File: config.mk
export PLATFORM = asap7
export DESIGN_NAME = sipo_deserializer
export DESIGN_NICKNAME = d
export VERILOG_FILES = /design/src/rtl/sipo_pkg.sv /design/src/rtl/sipo_out_buf.sv /design/src/rtl/sipo_deserializer.sv
export SDC_FILE = /design/constraint.sdc
export NUM_CORES = 1
export LEC_CHECK = 0
export ABC_AREA = 1
export BUFFER_PORTS_ARGS = -buffer_cell BUFx4_ASAP7_75t_R
export CORE_UTILIZATION = 44
export CORNER = TC
export DETAILED_ROUTE_END_ITERATION = 6
export PLACE_DENSITY = 0.68
export SLEW_MARGIN = 15
export SYNTH_ARGS = -nofsm -noshare
export SYNTH_HDL_FRONTEND = slang
export SYNTH_HIERARCHICAL = 1
export SYNTH_MINIMUM_KEEP_SIZE = 0
export SYNTH_SLANG_ARGS = --single-unit
File: constraint.sdc
# times in ps, capacitances in fF
create_clock -name clk -period 240 [get_ports clk]
set_clock_uncertainty 15 [all_clocks]
set_input_delay 36 -clock clk [delete_from_list [all_inputs] [get_ports clk]]
set_output_delay 36 -clock clk [all_outputs]
set_load 10 [all_outputs]
File: src/rtl/sipo_pkg.sv
// sipo_pkg: shared FSM state type and default word width for the SIPO deserializer
package sipo_pkg;
    localparam int SIPO_WIDTH = 4;
    typedef enum logic {S_DATA = 1'b0, S_PARITY = 1'b1} state_e;
endpackage

File: src/rtl/sipo_out_buf.sv
// sipo_out_buf: single-entry output holding register with valid/ready handshake and sticky overrun
module sipo_out_buf
    import sipo_pkg::*;
#(
    parameter int WIDTH = SIPO_WIDTH
) (
    input  logic             clk,
    input  logic             rst,
    input  logic             load,
    input  logic             load_perr,
    input  logic [WIDTH-1:0] word,
    input  logic             pout_ready,
    output logic [WIDTH-1:0] pout,
    output logic             pout_valid,
    output logic             overrun,
    output logic             parity_err
);
    logic [WIDTH-1:0] pout_q, pout_d;
    logic valid_q, valid_d, overrun_q, overrun_d, perr_q, perr_d, take;
    always_comb begin
        take      = load && (!valid_q || pout_ready);
        pout_d    = take ? word : pout_q;
        valid_d   = take || (valid_q && !pout_ready);
        overrun_d = overrun_q || (load && !take);
        perr_d    = take && load_perr;
    end
    always_ff @(posedge clk) begin
        if (!rst) begin
            pout_q    <= '0;
            valid_q   <= 1'b0;
            overrun_q <= 1'b0;
            perr_q    <= 1'b0;
        end else begin
            pout_q    <= pout_d;
            valid_q   <= valid_d;
            overrun_q <= overrun_d;
            perr_q    <= perr_d;
        end
    end
    assign pout       = pout_q;
    assign pout_valid = valid_q;
    assign overrun    = overrun_q;
    assign parity_err = perr_q;
endmodule

File: src/rtl/sipo_deserializer.sv
// sipo_deserializer: MSB-first serial-to-parallel word assembler with sync and output handshake
// Define SIPO_PARITY_EN to append an even-parity bit to every frame and flag mismatches.
module sipo_deserializer
    import sipo_pkg::*;
#(
    parameter int WIDTH = SIPO_WIDTH
) (
    input  logic             clk,
    input  logic             rst,
    input  logic             sin,
    input  logic             sin_valid,
    input  logic             sync,
    output logic [WIDTH-1:0] pout,
    output logic             pout_valid,
    input  logic             pout_ready,
    output logic             overrun,
    output logic             parity_err
);
    localparam int CW = WIDTH > 1 ? $clog2(WIDTH) : 1;
    logic [WIDTH-1:0] shreg_q, shreg_d, word;
    logic [CW-1:0] cnt_q, cnt_d;
    logic accept, last_data, done, perr;
    assign accept    = sin_valid && !sync;
    assign last_data = cnt_q == CW'(WIDTH - 1);
`ifdef SIPO_PARITY_EN
    state_e state_q, state_d;
    logic in_data;
    always_comb begin
        in_data = state_q == S_DATA;
        shreg_d = sync ? '0 : (accept && in_data) ? WIDTH'({shreg_q, sin}) : shreg_q;
        cnt_d   = sync ? '0 : (accept && in_data) ? (last_data ? '0 : cnt_q + CW'(1)) : cnt_q;
        state_d = sync ? S_DATA
                : !accept ? state_q
                : in_data ? (last_data ? S_PARITY : S_DATA)
                : S_DATA;
    end
    always_ff @(posedge clk) begin
        if (!rst) state_q <= S_DATA;
        else      state_q <= state_d;
    end
    // The parity bit arrives after the data, so the word is already complete in the shifter.
    assign done = accept && !in_data;
    assign word = shreg_q;
    assign perr = ^{shreg_q, sin};
`else
    always_comb begin
        shreg_d = sync ? '0 : accept ? WIDTH'({shreg_q, sin}) : shreg_q;
        cnt_d   = sync ? '0 : accept ? (last_data ? '0 : cnt_q + CW'(1)) : cnt_q;
    end
    assign done = accept && last_data;
    assign word = WIDTH'({shreg_q, sin});
    assign perr = 1'b0;
`endif
    always_ff @(posedge clk) begin
        if (!rst) begin
            shreg_q <= '0;
            cnt_q   <= '0;
        end else begin
            shreg_q <= shreg_d;
            cnt_q   <= cnt_d;
        end
    end
    sipo_out_buf #(.WIDTH(WIDTH)) u_out_buf (
        .clk       (clk),
        .rst       (rst),
        .load      (done),
        .load_perr (perr),
        .word      (word),
        .pout_ready(pout_ready),
        .pout      (pout),
        .pout_valid(pout_valid),
        .overrun   (overrun),
        .parity_err(parity_err)
    );
endmodule

==> reports/summary.txt, run 1 <==
Total Power = 0.106 mW
Yosys warnings = 33
GRT Total Usage = 4.13%
#FFs+latches synth = 12
Post-DR vias/cell = 4.61
Die area = 42.2 µm²
Reg area = 3.50 µm²
Cell Rows = 16
Largest fanout on the critical path = 9
First-pass GRT wire length = 210 µm
Startpoint Class = flip-flop
WP buf/inv = 1
RSZ-0062 raised after global routing = no
DR WL/cell = 1.03 µm
Buffers on Ports = 12
Setup total negative slack = 0 ps
# DRC = 0
CTS tree = done
Nets = 93
Die Ht = 6.50 µm
Req. time, crit path = 254 ps
Pin slew with the least headroom to its limit = 78.4 ps
Crit-path cells = INVx2, NAND2x1, NOR2x1, OAI21x1, AND2x2, NOR2x2
Core Region = 19.1 µm²
Post-synthesis simple-gate area fraction = 33.4%
DR iter-0 viols = 11
Lkg Pwr = 10.1 nW
Slowest CP cell = DFFHQNx1
Largest net degree at the start of global routing = 10
Slew headroom = 75.5%
Final setup vio count = 0
RD Place Congestion = 0.490
Gr ovfl total = 0
Syn nets = 75
Hold Crit Class = in -> reg
Num Clock Sinks = 12
Filler cell count = 106
Register area share after synthesis = 39.3%
Post-CTS Repair Setup Buffers = 0
Final core utilization = 59.5%
Vias in the first global route = 569
P&R area growth vs syn = 27.9%
Drt first pass iters = 2
Outcome = finished, final reports clean
Largest family of logic cells by synthesized area = simple AND/OR/NAND/NOR gates
CTS H-Tree Depth = 1
Post-synthesis compound-gate area fraction = 16.9%
Root Driver = BUFx2
Starting Density = 46.5%
Post-synthesis adder-cell area fraction = 0%
Area of the multi-input gates = 4.48 µm²
Synth Cell Area = 8.89 µm²
WP data arrival = 237 ps
Routed Antenna Nets = 0
Setup WS post-layout = 16.5 ps
Cts bufs inserted = 3
Delay-heaviest family, CP = simple AND/OR/NAND/NOR gates
CTS Buffer Depth = 2
Critical path type = reg -> reg
Synth Area per Inst = 0.129 µm²
Layout cell share with drive strength beyond 1 = 44.7%
Final hold vios = 0
Max Clk Rate = 4470 MHz
Final worst-path cycle share = 93.1%
Pwr Density = 9330 nW/µm²
Post-Route WL = 120 µm
Top cell type's share of synthesized area = 39.3%
Max IR drop VDD = 0.00269 V
Hpwl dp = 100 µm
Highest cell delay on the worst timing path = 61 ps
Synth area leader = DFFHQNx1
Max cap viols = 0
Synthesized instance count = 69
Hold-fix buffers, CTS = 0
Post-place setup slack = 14.4 ps
Later-pin clock latency in the skew report = 40 ps
Cell variety after synth = 15
Die Wd = 6.50 µm
Worst-path clk slew = 21 ps
Total number of vias = 539
Top cells by area, synth = DFFHQNx1, NOR2x2, OAI21x1
Cts repair resizes = 0
Minimum clock period = 224 ps
Inserted Diodes = 0
Max-slew violations = 0
# IOs = 13
Xor/xnor share of the synthesized area = 0%
Worst Setup End Kind = flip-flop
Reg2Reg Setup Slack = 16 ps
-- worst paths after layout --
| kind | from | endpoint | cells after the start |
|---|---|---|---|
| setup / recovery | cnt_q[0] | u_out_buf/pout[1] | 6 |
| hold / removal | sin | u_out_buf/pout[0] | 3 |
| hold reg to reg | u_out_buf/overrun | u_out_buf/overrun | 1 |
| setup reg to reg | cnt_q[0] | u_out_buf/pout[1] | 6 |
-- worst reg2reg max path, stage by stage (launching register included) --
cell      delay, ps
DFFHQNx1         61
INVx2            15
NAND2x1          14
NOR2x1           22
OAI21x1          37
AND2x2           38
NOR2x2           10
-- final cells by class --
| cell class | count | share of cell area, % |
|---|---|---|
| timing repair buffer | 14 | 12.3 |
| clock buffer | 3 | 1.92 |
| tie | 1 | 0.385 |
| inverter | 16 | 7.05 |
| sequential | 12 | 30.8 |
| multi-input combinational | 39 | 39.4 |
| tap | 32 | 8.21 |
-- routing by layer --
metal	global-route usage (%)	wire length [µm]
M2	7.51	46
M3	7.73	55
M4	2.60	11
M5	2.66	6
M6	0	0
M7	0	0
-- Yosys cell counts --
cell type	n
BUFx2	1
DFFHQNx1	12
INVx1	12
AND2x2	4
NAND2x2	1
NAND2x1	3
INVx3	1
AOI21x1	2
INVx2	2
OAI21x1	10
TIELOx1	1
NOR2x1	7
OA21x2	1
INVx4	1
NOR2x2	11
-- power breakdown --
group / switching, mW / total [mW] / internal [mW]
clock: 0.0183 / 0.0312 / 0.0129
combinational: 0.00954 / 0.0147 / 0.00519
sequential: 0.000390 / 0.0602 / 0.0598
-- sequential cells by signal (all words and copies together) (netlist names) --
register,flops
u_out_buf/pout,4
u_out_buf/overrun,1
shreg_q,3
cnt_q,2
u_out_buf/pout_valid,1
u_out_buf/parity_err,1
-- cells in the final DEF, fill, tap and decap left out, drive strengths merged --
cell type / Yosys / routed
AND2: 4 / 4
AOI21: 2 / 2
BUF: 1 / 17
DFFHQN: 12 / 12
INV: 16 / 16
NAND2: 4 / 4
NOR2: 18 / 18
OA21: 1 / 1
OAI21: 10 / 10
TIELO: 1 / 1
-- stage by stage --
| stage | std cells | hold WS, ps | instance area [µm²] |
|---|---|---|---|
| after global routing | 117 | 8.75 | 11.4 |
| after floorplan | 69 | 29.8 | 8.89 |
| after detailed placement | 114 | 38.3 | 11.2 |
| after global placement | 114 | 37.9 | 11.2 |
| final | 117 | 10.8 | 11.4 |
| after CTS | 117 | 10.4 | 11.4 |
-- cell families after synthesis --
group / count (synthesis)
buffers and inverters: 17
DFF: 12
and+or+nand+nor: 26
AOI/OAI and AO/OA: 13
other: 1
Note: power is estimated with default switching activity, not from simulation.
==> inputs of run 2 (changes only) <==
--- a/config.mk
+++ b/config.mk
@@ -5,12 +5,11 @@
 export SDC_FILE = /design/constraint.sdc
 export NUM_CORES = 1
 export LEC_CHECK = 0
-export ABC_AREA = 1
 export BUFFER_PORTS_ARGS = -buffer_cell BUFx4_ASAP7_75t_R
 export CORE_UTILIZATION = 44
 export CORNER = TC
 export DETAILED_ROUTE_END_ITERATION = 6
-export PLACE_DENSITY = 0.68
+export PLACE_DENSITY = 0.69
 export SLEW_MARGIN = 15
 export SYNTH_ARGS = -nofsm -noshare
 export SYNTH_HDL_FRONTEND = slang
==> reports/summary.txt, run 2 <==
Outcome = finished, final reports clean
Cell Rows = 14
Commonest cells after routing, fill and taps aside = DFFHQNx1, BUFx4, INVx1
Die Ht = 6.00 µm
Minimum clock period = 221 ps
Hold-fix buffers, CTS = 0
Post-synthesis simple-gate area fraction = 21.3%
#FFs+latches synth = 12
Number of flip-flops in the largest register = 4
Total Power = 0.110 mW
Buffers on Ports = 12
Core Region = 14.9 µm²
Most frequent cell after synthesis = DFFHQNx1
Final hold vios = 0
Max IR drop VDD = 0.00242 V
Req. time, crit path = 255 ps
Top cell type's share of synthesized area = 49.6%
WP data arrival = 237 ps
Cts bufs inserted = 3
DR WL/cell = 1.00 µm
Synth Cell Area = 7.06 µm²
Filler cell count = 91
Max Clk Rate = 4510 MHz
Max-slew violations = 0
Final worst-path cycle share = 92.3%
Num Clock Sinks = 12
Final core utilization = 64.5%
Max cap viols = 0
Starting Density = 47.4%
Cts repair resizes = 0
Inserted Diodes = 0
# DRC = 0
First-pass GRT wire length = 193 µm
Hpwl dp = 83.1 µm
Crit-path cells = OR4x1, INVx2, OA21x2, AND3x1, OR2x2
Largest net degree at the start of global routing = 11
Synth area leader = DFFHQNx1
Worst Setup End Kind = flip-flop
M4 usage = 2.90%
Post-CTS Repair Setup Buffers = 0
M2 Track Usage GR = 8.09%
Largest family of logic cells by synthesized area = simple AND/OR/NAND/NOR gates
Hold Crit Class = in -> reg
Slew headroom = 86.5%
Yosys warnings = 33
M3 wire len = 43 µm
DR iter-0 viols = 12
CTS Buffer Depth = 2
Pin slew with the least headroom to its limit = 43.1 ps
Later-pin clock latency in the skew report = 41 ps
GRT Total Usage = 4.28%
M3 global-route usage = 7.77%
Setup total negative slack = 0 ps
Synth Area per Inst = 0.128 µm²
Final setup vio count = 0
Slowest CP cell = DFFHQNx1
Pwr Density = 11400 nW/µm²
Post-synthesis adder-cell area fraction = 0%
Asr flop ratio synth = 0%
Die Wd = 6.00 µm
WL M4 = 12 µm
Hold slack = 7.41 ps
RD Place Congestion = 0.478
Vias in the first global route = 510
Xor/xnor share of the synthesized area = 2.27%
Worst-path clk slew = 24 ps
Top cells by count, synth = DFFHQNx1, INVx1, OA211x2, AND3x1, OR2x2
Post-DR vias/cell = 4.71
Top Usage Layer GRT = M2
Critical path type = reg -> reg
Top cells by area, synth = DFFHQNx1, OA211x2, INVx1
P&R area growth vs syn = 36.2%
Largest fanout on the critical path = 5
Register area share after synthesis = 49.6%
Synthesized instance count = 55
Post-Route WL = 101 µm
Reg2reg path depth = 5
RSZ-0062 raised after global routing = no
Layout cell share with drive strength beyond 1 = 47.9%
Routed Antenna Nets = 0
Highest cell delay on the worst timing path = 64 ps
Nets = 80
Drt first pass iters = 2
Gr ovfl total = 0
Cell variety after synth = 17
Syn nets = 61
Die area = 36.0 µm²
Post-synthesis compound-gate area fraction = 17.4%
Wl on M2 = 41 µm
Lkg Pwr = 9.51 nW
Startpoint Class = flip-flop
# IOs = 13
CTS H-Tree Depth = 1
Total number of vias = 476
Root Driver = BUFx2
CTS tree = done
Ys flop type = DFFHQNx1
Hold Path Depth = 3
## run 2: cell types whose count changed in the layout (fill, tap and decap cells not counted), sizes merged, moves of 2 or more
cell,delta
AND2,-2
INV,-3
AOI21,-2
OAI21,-8
OA211,+6
NOR2,-17
OR2,+4
AND3,+5
## run 2: report_power, final
group | switching, mW | internal [mW]
clock | 0.0201 | 0.0204
combinational | 0.00402 | 0.00474
sequential | 0.000647 | 0.0599
total | 0.0248 | 0.0851
## run 2: final cells by class
class                   count  area, µm²  area share [%]
tie cells                   1     0.0437           0.455
multi-input cells          29       2.89            30.0
flip-flops and latches     12       3.50            36.4
inverters                  13      0.627            6.53
well taps                  28      0.816            8.50
repair buffers             14       1.40            14.6
clock buffers               4      0.335            3.49
## run 2: worst paths after layout
kind	from	end	slack [ps]
setup / recovery	cnt_q[1]	u_out_buf/pout[1]	19
hold / removal	sync	cnt_q[0]	7
setup reg to reg	cnt_q[1]	u_out_buf/pout[1]	19
hold reg to reg	cnt_q[1]	cnt_q[1]	55
## run 2: logic make-up (layout without fill, tap and decap cells)
family / after synthesis / count (layout)
other cells: 1 / 1
flops: 12 / 12
buf+inv: 13 / 31
simple gates: 17 / 17
compound gates: 11 / 11
xor+xnor: 1 / 1
## run 2: worst max-delay path: cells and delay by family, from the launching register on
| kind | cells | cell delay, ps |
|---|---|---|
| simple gates | 3 | 87 |
| buf+inv | 1 | 15 |
| flops | 1 | 64 |
| compound gates | 1 | 29 |
## run 2: per-layer routing
| metal | share of wire [%] | vias to the layer above |
|---|---|---|
| M3 | 43 | 21 |
| M6 | 0 | 0 |
| M7 | 0 | - |
| M5 | 4.0 | 0 |
| M1 | - | 210 |
| M2 | 41 | 237 |
| M4 | 12 | 8 |
## run 2: metrics by stage
step / cells / area, µm² / worst slack [ps]
4_1_cts: 101 / 9.61 / 18.5
6_report: 101 / 9.61 / 18.5
3_5_place_dp: 97 / 9.27 / 13.2
5_1_grt: 101 / 9.61 / 11.7
2_1_floorplan: 55 / 7.06 / 24.0
3_3_place_gp: 97 / 9.27 / 14.0
==> inputs of run 3 (changes only) <==
--- a/config.mk
+++ b/config.mk
@@ -6,6 +6,7 @@
 export NUM_CORES = 1
 export LEC_CHECK = 0
 export BUFFER_PORTS_ARGS = -buffer_cell BUFx4_ASAP7_75t_R
+export CORE_MARGIN = 2
 export CORE_UTILIZATION = 44
 export CORNER = TC
 export DETAILED_ROUTE_END_ITERATION = 6
==> reports/summary.txt, run 3 (synthesis gave the netlist of run 2 again) <==
Outcome = finished, final reports clean
Max-slew violations = 0
Worst-path clk slew = 21 ps
Reg2reg path depth = 5
Root Driver = BUFx2
Later-pin clock latency in the skew report = 40 ps
Cell Rows = 14
Minimum clock period = 221 ps
Drt first pass iters = 2
Critical path type = reg -> reg
Max Clk Rate = 4530 MHz
First-pass GRT wire length = 206 µm
Commonest cells after routing, fill and taps aside = DFFHQNx1, BUFx4, INVx1
Startpoint Class = flip-flop
Layout cell share with drive strength beyond 1 = 47.2%
# DRC = 0
Hold-fix buffers, CTS = 0
Sw power = 0.0225 mW
CTS H-Tree Depth = 1
RD Place Congestion = 0.502
Worst Hold Launch = sync
Final hold vios = 0
Placed Cells = 97
Total number of vias = 485
Inserted Diodes = 0
Cts bufs inserted = 3
Num Clock Sinks = 12
Max cap viols = 0
Routed Antenna Nets = 0
Die area = 64.1 µm²
Post-CTS Repair Setup Buffers = 0
Buffers on Ports = 12
Max IR drop VDD = 0.00200 V
Sequential share of power = 60.6%
Largest fanout on the critical path = 5
Cell Int Power = 0.0777 mW
Req. time, crit path = 255 ps
Largest net degree at the start of global routing = 11
Reg-to-reg startpoint = cnt_q[1]
Final core utilization = 63.7%
Worst Setup End Kind = flip-flop
Hold Path Depth = 3
GRT Total Usage = 2.50%
Post-DR vias/cell = 4.85
Slew headroom = 86.7%
DR WL/cell = 1.17 µm
Fin area = 9.49 µm²
WP data arrival = 236 ps
Gr ovfl total = 0
Die Wd = 8.00 µm
Reg-to-reg endpoint = u_out_buf/pout[1]
Core Region = 14.9 µm²
Final worst-path cycle share = 92.1%
Hold path endpoint = cnt_q[0]
Post-Route WL = 117 µm
Switching Share = 22.4%
Vias in the first global route = 494
Hold Crit Class = in -> reg
Pin slew with the least headroom to its limit = 42.5 ps
Combinational share of power = 8.8%
# IOs = 13
CTS Buffer Depth = 2
Filler cell count = 82
P&R area growth vs syn = 34.5%
Starting Density = 47.4%
Number of flip-flops in the largest register = 4
Lkg Pwr = 9.37 nW
Hpwl dp = 97.3 µm
Clock Power Share = 30.6%
Nets = 80
DP Area = 9.27 µm²
Pwr Density = 10600 nW/µm²
Final setup vio count = 0
RSZ-0062 raised after global routing = no
DR iter-0 viols = 6
Setup total negative slack = 0 ps
CTS tree = done
Reg2Reg Setup Slack = 19 ps
Cts repair resizes = 0
Fin cells = 100
Die Ht = 8.00 µm
run 3: cell count changes in the layout (fill, tap and decap cells not counted), sizes merged:
cell,delta
BUF,-1
run 3: per-stage QoR:
stage | setup slack (ps) | hold WS, ps | total power [mW]
floorplan | 24.0 | 23.6 | 0.0671
global placement | 12.1 | 53.7 | 0.0718
detailed placement | 11.3 | 54.7 | 0.0719
CTS | 18.9 | 8.06 | 0.101
global route | 13.0 | 6.51 | 0.103
finish | 19.1 | 8.39 | 0.100
run 3: power groups by stage:
stage	clock network [mW]	registers [mW]	logic, mW
final	0.0307	0.0607	0.00879
after global routing	0.0330	0.0607	0.00917
after CTS	0.0312	0.0607	0.00881
after global placement	0	0.0631	0.00873
after detailed placement	0	0.0631	0.00879
after floorplan	0	0.0632	0.00394
run 3: area by class of cell:
| type | instances | area, µm² | area share, % |
|---|---|---|---|
| tie cells | 1 | 0.0437 | 0.461 |
| flip-flops and latches | 12 | 3.50 | 36.9 |
| well taps | 28 | 0.816 | 8.60 |
| multi-input cells | 29 | 2.89 | 30.4 |
| inverters | 13 | 0.627 | 6.61 |
| repair buffers | 14 | 1.40 | 14.7 |
| clock buffers | 3 | 0.219 | 2.30 |
run 3: layer usage:
layer	wire length (µm)	GRT usage [%]
M7	0	0
M6	0	0
M5	5	1.44
M4	16	2.23
M3	46	4.08
M2	49	4.72
run 3: worst max-delay path by stage:
stage / cells after the start / end / slack, ps / start
global route: 5 / u_out_buf/pout[2] / 13 / cnt_q[1]
floorplan: 5 / u_out_buf/pout[1] / 24 / cnt_q[0]
global placement: 7 / u_out_buf/pout[1] / 12 / sin_valid
detailed placement: 7 / u_out_buf/pout[1] / 11 / sin_valid
finish: 5 / u_out_buf/pout[1] / 19 / cnt_q[1]
CTS: 5 / u_out_buf/pout[1] / 19 / cnt_q[1]
run 3: critical path, cell delays in order, from the launching register on:
cell	delay [ps]
DFFHQNx1	63
OR4x1	45
INVx2	15
OA21x2	29
AND3x1	25
OR2x2	18
